## src/rtl/modexp_job_dispatcher.sv

```systemverilog
// Job dispatcher for a single modular_exp engine: buffers (m, e, n) jobs in a FIFO,
// launches them one at a time, screens n <= 1 and times out a silent engine.
module modexp_job_dispatcher #(
  parameter int BITS    = 4,
  parameter int DEPTH   = 4,
  parameter int TIMEOUT = 255
) (
  input  logic                     clk,
  input  logic                     rst_n,
  input  logic                     in_valid,
  output logic                     in_ready,
  input  logic [BITS-1:0]          in_m,
  input  logic [BITS-1:0]          in_e,
  input  logic [BITS-1:0]          in_n,
  output logic                     exp_go,
  output logic [BITS-1:0]          exp_m,
  output logic [BITS-1:0]          exp_e,
  output logic [BITS-1:0]          exp_n,
  input  logic [BITS-1:0]          exp_r,
  input  logic                     exp_d,
  output logic                     out_valid,
  input  logic                     out_ready,
  output logic [BITS-1:0]          out_r,
  output logic                     out_err,
  output logic                     busy,
  output logic [$clog2(DEPTH):0]   count
);
  localparam int AW = $clog2(DEPTH);
  localparam int CW = $clog2(TIMEOUT + 1);
  localparam logic [AW:0]   FULL  = (AW + 1)'(DEPTH);
  localparam logic [CW-1:0] LIMIT = CW'(TIMEOUT);

  typedef enum logic [2:0] {IDLE, LAUNCH, WAIT, SCREEN, HOLD} state_t;

  state_t                state;
  logic [3*BITS-1:0]     mem [DEPTH];
  logic [AW-1:0]         wr_ptr;
  logic [AW-1:0]         rd_ptr;
  logic [CW-1:0]         tcnt;
  logic                  n_zero;
  logic [BITS-1:0]       head_m;
  logic [BITS-1:0]       head_e;
  logic [BITS-1:0]       head_n;
  logic                  push;
  logic                  pop;

  assign in_ready = (count != FULL);
  assign push     = in_valid && in_ready;
  assign pop      = (state == IDLE) && (count != '0) && !out_valid;
  assign {head_m, head_e, head_n} = mem[rd_ptr];

  // Storage is not reset; only pointers and occupancy define which entries are live.
  always_ff @(posedge clk) begin
    if (push) mem[wr_ptr] <= {in_m, in_e, in_n};
  end

  always_ff @(posedge clk or negedge rst_n) begin
    if (!rst_n) begin
      wr_ptr <= '0;
      rd_ptr <= '0;
      count  <= '0;
    end else begin
      if (push) wr_ptr <= wr_ptr + 1'b1;
      if (pop)  rd_ptr <= rd_ptr + 1'b1;
      if (push && !pop)      count <= count + 1'b1;
      else if (!push && pop) count <= count - 1'b1;
    end
  end

  always_ff @(posedge clk or negedge rst_n) begin
    if (!rst_n) begin
      state     <= IDLE;
      exp_go    <= 1'b0;
      exp_m     <= '0;
      exp_e     <= '0;
      exp_n     <= '0;
      out_valid <= 1'b0;
      out_r     <= '0;
      out_err   <= 1'b0;
      busy      <= 1'b0;
      tcnt      <= '0;
      n_zero    <= 1'b0;
    end else begin
      case (state)
        IDLE: begin
          if (pop) begin
            if (head_n <= BITS'(1)) begin
              n_zero <= (head_n == '0);
              state  <= SCREEN;
            end else begin
              // Operands, go and busy are registered here so they are live during LAUNCH.
              exp_m  <= head_m;
              exp_e  <= head_e;
              exp_n  <= head_n;
              exp_go <= 1'b1;
              busy   <= 1'b1;
              tcnt   <= '0;
              state  <= LAUNCH;
            end
          end
        end
        LAUNCH: begin
          exp_go <= 1'b0;
          state  <= WAIT;
        end
        WAIT: begin
          tcnt <= tcnt + 1'b1;
          if (exp_d) begin
            out_r     <= exp_r;
            out_err   <= 1'b0;
            out_valid <= 1'b1;
            busy      <= 1'b0;
            state     <= HOLD;
          end else if (tcnt + 1'b1 == LIMIT) begin
            out_r     <= '0;
            out_err   <= 1'b1;
            out_valid <= 1'b1;
            busy      <= 1'b0;
            state     <= HOLD;
          end
        end
        SCREEN: begin
          out_r     <= '0;
          out_err   <= n_zero;
          out_valid <= 1'b1;
          state     <= HOLD;
        end
        HOLD: begin
          if (out_valid && out_ready) begin
            out_valid <= 1'b0;
            state     <= IDLE;
          end
        end
        default: state <= IDLE;
      endcase
    end
  end
endmodule
```

## config.mk

```make
export PLATFORM = asap7
export DESIGN_NAME = modexp_job_dispatcher
export DESIGN_NICKNAME = d
export VERILOG_FILES = /design/src/rtl/modexp_job_dispatcher.sv
export SDC_FILE = /design/constraint.sdc
export NUM_CORES = 1
export LEC_CHECK = 0
export BUFFER_PORTS_ARGS = -buffer_cell BUFx2_ASAP7_75t_R
export CAP_MARGIN = 5
export CORE_AREA = 2 2 16 12.1
export CORNER = TC
export DETAILED_ROUTE_END_ITERATION = 10
export DIE_AREA = 0 0 18 14.1
export PLACE_DENSITY = 0.71
export SETUP_SLACK_MARGIN = 10.0
export SYNTH_ARGS = -nofsm -noshare
export SYNTH_HDL_FRONTEND = slang
export SYNTH_SLANG_ARGS = --single-unit
```

## constraint.sdc

```tcl
# times in ps, capacitances in fF
create_clock -name clk -period 270 [get_ports clk]
set_input_delay 54 -clock clk [delete_from_list [all_inputs] [get_ports clk]]
set_output_delay 54 -clock clk [all_outputs]
set_load 2 [all_outputs]
```

==> flow_metrics.env, run 1 <==
export IMPL_status="finished, violations left"
export IMPL_violations="negative setup slack"
export IMPL_start_kind="flop"
export IMPL_synth_area_um2=60.67
export IMPL_min_path_cells=2
export IMPL_crit_path_end_kind="flop"
export IMPL_criticalPathCategory="flop to flop"
export IMPL_use_m3_pct=10.17
export IMPL_async_flop_share_pct=44.83
export IMPL_insertion_delay_ps=65
export IMPL_ys_seq_elements=87
export IMPL_drtIter0Drc=85
export IMPL_io_buffers=44
export IMPL_reg2reg_from="rd_ptr[1]"
export IMPL_max_freq_mhz=3651
export IMPL_routed_wl_mm=1.147
export IMPL_p_leak_uw=0.05926
export IMPL_finClkSkew_ps=4.946
export IMPL_max_cap_violations=0
export IMPL_ys_seq_area_share_pct=47.44
export IMPL_grt_util_all_layers_pct=5.511
export IMPL_htree_levels=3
export IMPL_cts_tree="done"
export IMPL_cp_max_fo=5
export IMPL_power_uw=2200
export IMPL_stdcell_area_um2=75.01
export IMPL_synth_flop_cell="DFFHQNx1"
export IMPL_clock_path_buffers=2
export IMPL_fin_crit_ps=273.9
export IMPL_place_hpwl_um=845.1
export IMPL_drive_gt1_share_pct=42.81
export IMPL_globalplace_congestion=0.5602
export IMPL_power_density_nw_per_um2=29330
export IMPL_grt_setup_unrepaired="true"
export IMPL_slew_headroom_pct=44.72
export IMPL_use_m2_pct=13.23
export IMPL_dp_cells=592
export IMPL_ioPinCount=45
export IMPL_grt_pass1_wl_mm=1.836
export IMPL_final_antenna_net_count=0
export IMPL_slew_violations=0
export IMPL_cts_buffers=9
export IMPL_setup_viol=10
export IMPL_area_growth_synth_to_final_pct=23.65
export IMPL_avgViaCountPerCell=6.527
export IMPL_setup_ws_ps=-3.890
export IMPL_irDropWorstVdd_mv=7.129
export IMPL_top_usage_layer="M2"
export IMPL_rr_worst_depth=8
export IMPL_required_ps=314
export IMPL_grt_ovfl_total=0
export IMPL_route_detailed_drc=0
export IMPL_grt_max_degree=40
export IMPL_wl_per_cell_um=1.847
export IMPL_floorplan_rows=36
export IMPL_hold_buffers=0
export IMPL_firstDrtPassIters=4
export IMPL_grt_pass1_vias=3735
export IMPL_core_um2=135.4
export IMPL_rrSetupSlack_ps=-4
export IMPL_arrival_ps=318
export IMPL_vias=4053
export IMPL_yosys_warnings=1
export IMPL_initial_core_util_pct=44.80
export IMPL_clock_sink_count=87
export IMPL_synth_distinct_cells=37
export IMPL_r2r_end="exp_m[2]"
export IMPL_fp_dieArea_um2=253.8
export IMPL_hold_ws_ps=8.704
export IMPL_fin_cells=621
export IMPL_syn_inst=428
export IMPL_place_area_um2=69.08
export IMPL_min_path_type="primary input to flop"
export IMPL_utilization_pct=55.39
export IMPL_hp_start="exp_r[1]"
export IMPL_clock_root_buffer="BUFx4"
export IMPL_fp_dieW_um=18
export IMPL_finalCritPeriodShare_pct=101.4
export IMPL_finalHoldViolCount=0
export IMPL_fp_dieH_um=14.10
export IMPL_tightest_slew_ps=176.9
export IMPL_nNetsFinal=565
export IMPL_syn_avg_cell_area_um2=0.1417
export IMPL_hold_end="out_r[1]"
export IMPL_clk_pin_slew_ps=27
export IMPL_antenna_cells=0
export IMPL_grtUsagem4_pct=2.080
-- critical path, cell delays in order, from the launching register on --
cell	delay [ps]
DFFASRHQNx1	76
BUFx6f	28
AND2x4	20
AO211x2	24
AND4x1	34
BUFx3	24
NAND2x2	12
BUFx6f	21
AOI22x1	14
-- layout make-up --
| class | count | area (µm²) |
|---|---|---|
| Multi-Input combinational cell | 275 | 30.56 |
| Tap cell | 72 | 2.100 |
| Timing Repair Buffer | 90 | 8.471 |
| Tie cell | 39 | 1.706 |
| Clock inverter | 2 | 0.1166 |
| Clock buffer | 14 | 1.371 |
| Fill cell | 663 | 60.40 |
| Inverter | 42 | 1.910 |
| Sequential cell | 87 | 28.78 |
-- through the flow --
| step | worst slack (ps) | setup TNS (ps) |
|---|---|---|
| 2_1_floorplan | -2.406 | -4.656 |
| 3_3_place_gp | -11.81 | -133.8 |
| 3_5_place_dp | -15.47 | -188.9 |
| 4_1_cts | -3.767 | -28.74 |
| 5_1_grt | -10.94 | -128.7 |
| 6_report | -3.890 | -26.72 |
-- registers in the layout, summed over array words and instances (netlist names), 2 cells and up --
register,cells
mem,48
tcnt,8
exp_e,4
exp_m,4
exp_n,4
out_r,4
count,3
state,3
rd_ptr,2
wr_ptr,2
-- cells by family (layout without fill, tap and decap cells) --
| logic type | count (synthesis) | count (layout) | share of synthesized area, % |
|---|---|---|---|
| AND/OR/NAND/NOR | 133 | 133 | 19.80 |
| XOR/XNOR | 9 | 9 | 2.379 |
| AO/OA/AOI/OAI | 133 | 133 | 23.74 |
| other | 1 | 39 | 0.07210 |
| buffers and inverters | 65 | 148 | 6.561 |
| flip-flops | 87 | 87 | 47.44 |
-- what timing repair did --
action,CTS,global route
setup buffers,3,7
gates cloned,2,1
pin swaps,7,18
endpoints found under the setup margin,24,32
gates resized for setup,13,50
-- per-layer routing --
metal	wire [µm]	share of wire [%]	vias up
M3	528	46	191
M2	490	43	2200
M7	0	0	-
M4	96	8.4	33
M6	0	0	0
M5	31	2.7	0
M1	-	-	1629
-- how the worst max path moves through the flow --
| stage | start | to |
|---|---|---|
| final | rd_ptr[1] | exp_m[2] |
| after global placement | rd_ptr[1] | exp_e[3] |
| after CTS | rd_ptr[1] | exp_m[2] |
| after floorplan | rd_ptr[1] | tcnt[6] |
| after detailed placement | rd_ptr[1] | exp_m[2] |
| after global routing | rd_ptr[1] | exp_e[0] |
-- cells in the final DEF, fill, tap and decap left out, types with 2 or more instances in the layout --
cell type    instances
AO211x2              4
BUFx10               2
OAI22x1              2
OR4x1                3
BUFx12f              2
BUFx6f              11
INVx2                3
OR3x1                5
AOI211x1             6
OA211x2             15
OR2x2               16
INVx1               39
AND4x1               2
DFFHQNx1            48
DFFASRHQNx1         39
NOR2x2              35
BUFx2               46
XNOR2x2              8
BUFx4                9
AND2x4               9
AND3x1               7
NAND2x2              2
AND2x2              25
AO32x1               7
INVx3                2
OAI21x1              4
NOR2x1              16
BUFx3               32
OA21x2               8
AO21x1              74
TIEHIx1             39
AOI22x1              9
NAND2x1             10
BUFx4f               2
-- cell usage after synthesis, types with 3 or more instances --
cell type | number | area [µm²]
DFFASRHQNx1 | 39 | 14.78
OA21x2 | 8 | 0.8165
NOR2x1 | 51 | 4.461
DFFHQNx1 | 48 | 14.00
OR3x1 | 5 | 0.4374
NAND2x1 | 11 | 0.9623
AO21x1 | 75 | 6.561
BUFx2 | 15 | 1.094
AO211x2 | 4 | 0.9331
AND3x1 | 7 | 0.6124
OR2x2 | 16 | 1.400
OR4x1 | 3 | 0.3062
AO32x1 | 7 | 0.8165
BUFx3 | 5 | 0.4374
AOI22x1 | 9 | 1.312
AND2x2 | 32 | 2.799
OAI21x1 | 4 | 0.4666
AOI211x1 | 6 | 1.050
OA211x2 | 15 | 1.750
XNOR2x2 | 8 | 1.283
INVx1 | 39 | 1.706
-- power breakdown --
group          switching (µW)  total, µW  internal [µW]
clock                     119        206           86.5
combinational             513       1160            645
sequential                163        837            674
No activity file was read; power rests on OpenSTA's default activity.
==> inputs of run 2 (changes only) <==
--- a/config.mk
+++ b/config.mk
@@ -5,13 +5,15 @@
 export SDC_FILE = /design/constraint.sdc
 export NUM_CORES = 1
 export LEC_CHECK = 0
+export ABC_AREA = 1
 export BUFFER_PORTS_ARGS = -buffer_cell BUFx2_ASAP7_75t_R
 export CAP_MARGIN = 5
-export CORE_AREA = 2 2 16 12.1
+export CORE_AREA = 2 2 16.4 12.3
 export CORNER = TC
 export DETAILED_ROUTE_END_ITERATION = 10
-export DIE_AREA = 0 0 18 14.1
+export DIE_AREA = 0 0 18.4 14.3
 export PLACE_DENSITY = 0.71
+export REMOVE_ABC_BUFFERS = 1
 export SETUP_SLACK_MARGIN = 10.0
 export SYNTH_ARGS = -nofsm -noshare
 export SYNTH_HDL_FRONTEND = slang
==> constraint.sdc (replaced) <==
# times in ps, capacitances in fF
create_clock -name clk -period 220 [get_ports clk]
set_input_delay 44 -clock clk [delete_from_list [all_inputs] [get_ports clk]]
set_output_delay 44 -clock clk [all_outputs]
set_load 2 [all_outputs]
==> run 2 against run 1 <==
The run still ends with negative setup slack unresolved. Clock skew grew 0.22 ps. Area after synthesis grew 5.2%. Clock power grew 42%. Die area grew 3.7%. Via count grew 13%. Cell area grew 16%. Wire length grew 19%. Worst hold slack gained 3.6 ps. Non-clock buffer count grew 89. Sequential share of layout area shrank 5.4 points. Critical path type unchanged. Largest power group unchanged.
==> flow_metrics.env, run 2 <==
export IMPL_drive_gt1_share_pct=51.82
export IMPL_yosys_warnings=1
export IMPL_core_um2=143.0
export IMPL_clk_pin_slew_ps=29
export IMPL_p_leak_uw=0.07725
export IMPL_area_growth_synth_to_final_pct=36.93
export IMPL_layout_common_cells="BUFx3 (106), AO21x1 (58), DFFHQNx1 (48), BUFx2 (42)"
export IMPL_max_freq_mhz=3659
export IMPL_grt_ovfl_total=0
export IMPL_multiInputGateArea_um2=33.08
export IMPL_arrival_ps=321
export IMPL_insertion_delay_ps=67
export IMPL_routed_wl_mm=1.364
export IMPL_cpMostUsedCell="BUFx6f"
export IMPL_largest_reg_flops=48
export IMPL_synth_largest_area_cell="DFFASRHQNx1"
export IMPL_num_fill_cells=667
export IMPL_crit_chain="BUFx6f > INVx8 > NOR2x1 > OAI22x1 > NAND3x2 > AO21x1 > BUFx6f > OAI21x1"
export IMPL_slew_headroom_pct=74.98
export IMPL_final_antenna_net_count=0
export IMPL_power_density_nw_per_um2=36620
export IMPL_initial_core_util_pct=44.63
export IMPL_irDropWorstVdd_mv=11.15
export IMPL_fp_dieH_um=14.30
export IMPL_ys_seq_elements=87
export IMPL_totalNegativeSetupSlack_ps=-3010
export IMPL_clock_sink_count=87
export IMPL_grt_util_all_layers_pct=6.295
export IMPL_seq_area_um2=28.78
export IMPL_final_common_cell="BUFx3"
export IMPL_min_path_type="primary input to async pin"
export IMPL_cp_max_fo=8
export IMPL_grt_setup_unrepaired="true"
export IMPL_clock_root_buffer="BUFx4"
export IMPL_largest_registers="mem: 48 flops, tcnt: 8 flops"
export IMPL_required_ps=268
export IMPL_fp_dieArea_um2=263.1
export IMPL_grt_pass1_wl_mm=2.172
export IMPL_hold_ws_ps=12.31
export IMPL_route_detailed_drc=0
export IMPL_preCtsSetupSlack_ps=-52.42
export IMPL_netlist_top_cells_area="DFFASRHQNx1 (23%), DFFHQNx1 (22%), AO21x1 (8.1%)"
export IMPL_htree_levels=3
export IMPL_synth_simple_gate_area_share_pct=20.66
export IMPL_critPathBufInv=3
export IMPL_synth_xor_area_share_pct=2.034
export IMPL_violations="negative setup slack"
export IMPL_post_synth_top_count_cell="AO21x1"
export IMPL_cp_slowest_stage_delay_ps=74
export IMPL_ys_seq_area_share_pct=45.11
export IMPL_slew_violations=0
export IMPL_grt_pass1_vias=4317
export IMPL_avgViaCountPerCell=6.283
export IMPL_setup_ws_ps=-53.29
export IMPL_synth_compound_area_share_pct=23.29
export IMPL_clock_path_buffers=2
export IMPL_finalCritPeriodShare_pct=124.2
export IMPL_synth_comb_area_leader="compound AO/OA/AOI/OAI gates"
export IMPL_ioPinCount=45
export IMPL_finalHoldViolCount=0
export IMPL_cts_buffers=9
export IMPL_synth_area_um2=63.80
export IMPL_firstDrtPassIters=3
export IMPL_crit_path_end_kind="flop"
export IMPL_globalplace_congestion=0.5385
export IMPL_top_register="mem"
export IMPL_cts_tree="done"
export IMPL_place_hpwl_um=859.6
export IMPL_tightest_slew_ps=80.07
export IMPL_io_buffers=44
export IMPL_synth_fa_ha_area_share_pct=0
export IMPL_fin_crit_ps=273.3
export IMPL_synth_commonest_cells="AO21x1 (59), DFFHQNx1 (48), NAND2x1 (48)"
export IMPL_synth_top_area_share_pct=23.17
export IMPL_floorplan_rows=37
export IMPL_vias=4599
export IMPL_syn_avg_cell_area_um2=0.1424
export IMPL_power_uw=3199
export IMPL_start_kind="flop"
export IMPL_wl_per_cell_um=1.863
export IMPL_nNetsFinal=674
export IMPL_async_flop_share_pct=44.83
export IMPL_crit_family="flip-flops"
export IMPL_antenna_cells=0
export IMPL_synth_flop_cell="DFFHQNx1"
export IMPL_fp_dieW_um=18.40
export IMPL_synth_distinct_cells=36
export IMPL_status="finished, violations left"
export IMPL_syn_inst=448
export IMPL_max_cap_violations=0
export IMPL_setup_viol=90
export IMPL_finClkSkew_ps=5.169
export IMPL_slowest_stage="DFFASRHQNx1"
export IMPL_grt_max_degree=21
export IMPL_criticalPathCategory="flop to flop"
export IMPL_drtIter0Drc=73
## run 2: changes by cell type after synthesis, sizes merged, moves of 7 or more
cell   delta
XNOR2     -7
AND2     -20
NAND2    +39
OA21     +28
OAI21    +24
AO21      -7
OA211    -15
AO32      -7
OR2      -15
AOI22     -7
## run 2: area by class of cell
| cell class | instances | share of cell area, % |
|---|---|---|
| repair buffers | 179 | 20.06 |
| inverters | 45 | 2.670 |
| multi-input cells | 292 | 37.87 |
| clock buffers | 11 | 1.485 |
| clock inverters | 5 | 0.5507 |
| flip-flops and latches | 87 | 32.94 |
| well taps | 74 | 2.470 |
| tie cells | 39 | 1.953 |
## run 2: logic make-up after synthesis
group,after synthesis
other,1
AO/OA/AOI/OAI,145
buffers and inverters,71
AND/OR/NAND/NOR,136
flip-flops,87
XOR/XNOR,8
## run 2: tightest hold or removal path: cells and delay by family
| kind | cells | cell delay, ps |
|---|---|---|
| buffers and inverters | 3 | 69 |
## run 2: repair_timing
item	CTS	global route
endpoints found under the hold margin	44	8
endpoints found under the setup margin	105	109
resized for setup	74	53
hold buffers	15	4
gates cloned	9	1
setup buffers	20	17
pin swaps	16	27
## run 2: per-layer routing
layer | vias to the layer above | wire length [µm] | track usage, %
M1 | 1820 | - | -
M2 | 2540 | 558 | 14.89
M3 | 204 | 654 | 11.95
M4 | 35 | 123 | 2.618
M5 | 0 | 28 | 1.241
M6 | 0 | 0 | 0
M7 | - | 0 | 0
## run 2: worst paths after layout
path                       slack, ps         end        from  depth (start not counted)
setup / recovery                 -53     tcnt[1]   rd_ptr[1]                          8
hold / removal                    12   out_valid       rst_n                          3
setup reg to reg                 -53     tcnt[1]   rd_ptr[1]                          8
hold reg to reg                   65  mem[0][11]  mem[0][11]                          2
max in group asynchronous        138   rd_ptr[0]       rst_n                          4
min in group clk                  17  mem[1][11]     in_m[3]                          3
## run 2: power breakdown
part           total (µW)  switching [µW]  internal, µW
logic                1910             852          1060
registers             995             173           822
clock network         293             172           121
## run 2: through the flow
| stage | cell area [µm²] | util, % | cells |
|---|---|---|---|
| 2_1_floorplan | 62.02 | - | 460 |
| 3_3_place_gp | 74.65 | 52.22 | 653 |
| 3_5_place_dp | 74.65 | 52.22 | 653 |
| 4_1_cts | 83.09 | 58.12 | 712 |
| 5_1_grt | 87.36 | 61.11 | 732 |
| 6_report | 87.36 | 61.11 | 732 |
==> inputs of run 3 (changes only) <==
--- a/config.mk
+++ b/config.mk
@@ -13,6 +13,7 @@
 export DETAILED_ROUTE_END_ITERATION = 10
 export DIE_AREA = 0 0 18.4 14.3
 export PLACE_DENSITY = 0.71
+export RECOVER_POWER = 100
 export REMOVE_ABC_BUFFERS = 1
 export SETUP_SLACK_MARGIN = 10.0
 export SYNTH_ARGS = -nofsm -noshare
==> run 3 against run 2 <==
The run still ends with negative setup slack unresolved. Cell area is 0.15% lower. Critical path depth is the same. Register-to-register slack barely moved. Flip-flop and latch count did not move. Via count is 0.15% higher. Utilization down 0.092 points. Worst setup slack worse by 0.13 ps. Combinational power barely moved. Critical endpoint unchanged. Largest cell class unchanged. Largest power group unchanged.
==> flow_metrics.env, run 3 (synthesis results as in run 2) <==
export IMPL_clk_pin_slew_ps=29
export IMPL_floorplan_rows=37
export IMPL_top_register="mem"
export IMPL_setup_ws_ps=-53.42
export IMPL_firstDrtPassIters=3
export IMPL_slew_headroom_pct=68.82
export IMPL_grt_pass1_vias=4317
export IMPL_wl_m4_um=123
export IMPL_violations="negative setup slack"
export IMPL_power_density_nw_per_um2=36630
export IMPL_vias=4606
export IMPL_fp_dieH_um=14.30
export IMPL_tightest_slew_ps=99.77
export IMPL_largest_reg_flops=48
export IMPL_grt_pass1_wl_mm=2.172
export IMPL_io_buffers=44
export IMPL_setup_viol=90
export IMPL_area_growth_synth_to_final_pct=36.72
export IMPL_max_cap_violations=0
export IMPL_finalCritPeriodShare_pct=124.3
export IMPL_finClkSkew_ps=5.169
export IMPL_hold_ws_ps=11.36
export IMPL_grt_util_all_layers_pct=6.295
export IMPL_final_common_cell="BUFx3"
export IMPL_criticalPathCategory="flop to flop"
export IMPL_p_leak_uw=0.07703
export IMPL_rr_worst_depth=8
export IMPL_avgViaCountPerCell=6.292
export IMPL_grt_max_degree=21
export IMPL_htree_levels=3
export IMPL_required_ps=268
export IMPL_route_detailed_drc=0
export IMPL_irDropWorstVdd_mv=11.15
export IMPL_max_freq_mhz=3657
export IMPL_arrival_ps=321
export IMPL_largest_registers="mem: 48 flops, tcnt: 8 flops"
export IMPL_drtIter0Drc=69
export IMPL_initial_core_util_pct=44.63
export IMPL_totalNegativeSetupSlack_ps=-3139
export IMPL_cts_buffers=9
export IMPL_reg2reg_from="rd_ptr[1]"
export IMPL_grt_setup_unrepaired="true"
export IMPL_grt_ovfl_total=0
export IMPL_layout_common_cells="BUFx3 (106), AO21x1 (58), DFFHQNx1 (48), BUFx2 (43)"
export IMPL_start_kind="flop"
export IMPL_globalplace_congestion=0.5385
export IMPL_place_hpwl_um=859.6
export IMPL_drive_gt1_share_pct=51.82
export IMPL_clock_path_buffers=2
export IMPL_ioPinCount=45
export IMPL_stdcell_area_um2=87.23
export IMPL_place_area_um2=74.65
export IMPL_clock_sink_count=87
export IMPL_fp_dieArea_um2=263.1
export IMPL_core_um2=143.0
export IMPL_wl_m3_um=654
export IMPL_fp_dieW_um=18.40
export IMPL_status="finished, violations left"
export IMPL_finalHoldViolCount=0
export IMPL_crit_path_end_kind="flop"
export IMPL_fin_crit_ps=273.4
export IMPL_routed_wl_mm=1.366
export IMPL_min_path_type="primary input to async pin"
export IMPL_preCtsSetupSlack_ps=-52.42
export IMPL_antenna_cells=0
export IMPL_final_antenna_net_count=0
export IMPL_m2_length_um=559
export IMPL_endpoint="tcnt[1]"
export IMPL_cts_tree="done"
export IMPL_nNetsFinal=674
export IMPL_cp_startpoint="rd_ptr[1]"
export IMPL_r2r_end="tcnt[1]"
export IMPL_rrSetupSlack_ps=-53
export IMPL_wl_per_cell_um=1.866
export IMPL_cp_max_fo=8
export IMPL_insertion_delay_ps=67
export IMPL_clock_root_buffer="BUFx4"
export IMPL_slew_violations=0
## run 3: changes by cell type in the layout (fill, tap and decap cells not counted)
cell,change
AND2x2,+1
AND2x4,-1
BUFx2,+1
BUFx6f,-1
## run 3: how the worst min path moves through the flow
stage | to | slack [ps]
floorplan | busy | 23
detailed placement | out_r[1] | 59
global placement | busy | 58
global route | out_valid | 10
finish | out_valid | 11
CTS | mem[2][3] | 0.02
## run 3: cell type report
type / count / area, µm²
Fill cell: 667 / 55.72
Multi-Input combinational cell: 292 / 33.02
Sequential cell: 87 / 28.78
Timing Repair Buffer: 179 / 17.45
Inverter: 45 / 2.333
Tap cell: 74 / 2.158
Tie cell: 39 / 1.706
Clock buffer: 11 / 1.298
Clock inverter: 5 / 0.4811
## run 3: layer usage
metal	vias up	GRT usage [%]	part of all wire, %
M7	-	0	0
M6	0	0	0
M5	0	1.241	2.0
M4	35	2.618	9.0
M3	203	11.95	48
M2	2548	14.89	41
M1	1820	-	-
## run 3: through the flow
| step | instances | total power [µW] | util, % |
|---|---|---|---|
| 3_5_place_dp | 653 | 2491 | 52.22 |
| 6_report | 732 | 3195 | 61.02 |
| 3_3_place_gp | 653 | 2471 | 52.22 |
| 2_1_floorplan | 460 | 2061 | - |
| 5_1_grt | 732 | 3306 | 61.02 |
| 4_1_cts | 712 | 3038 | 58.12 |
## run 3: where the power goes
| part | internal (µW) | switching (µW) |
|---|---|---|
| Combinational | 1060 | 852 |
| Sequential | 822 | 172 |
| Clock | 121 | 172 |
| Total | 2000 | 1200 |
## run 3: critical path, cell delays in order, from the launching register on
cell and delay [ps]:
DFFASRHQNx1 74, BUFx6f 31, INVx8 13, NOR2x1 14
OAI22x1 27, NAND3x2 24, AO21x1 29, BUFx6f 23
OAI21x1 15
## run 3: what timing repair did
item	in CTS	in global routing
gates cloned	9	1
hold endpoints to repair	44	8
hold buffers	15	4
setup endpoints to repair	105	109
setup buffers	20	17
pin swaps	16	27
resized for setup	74	53
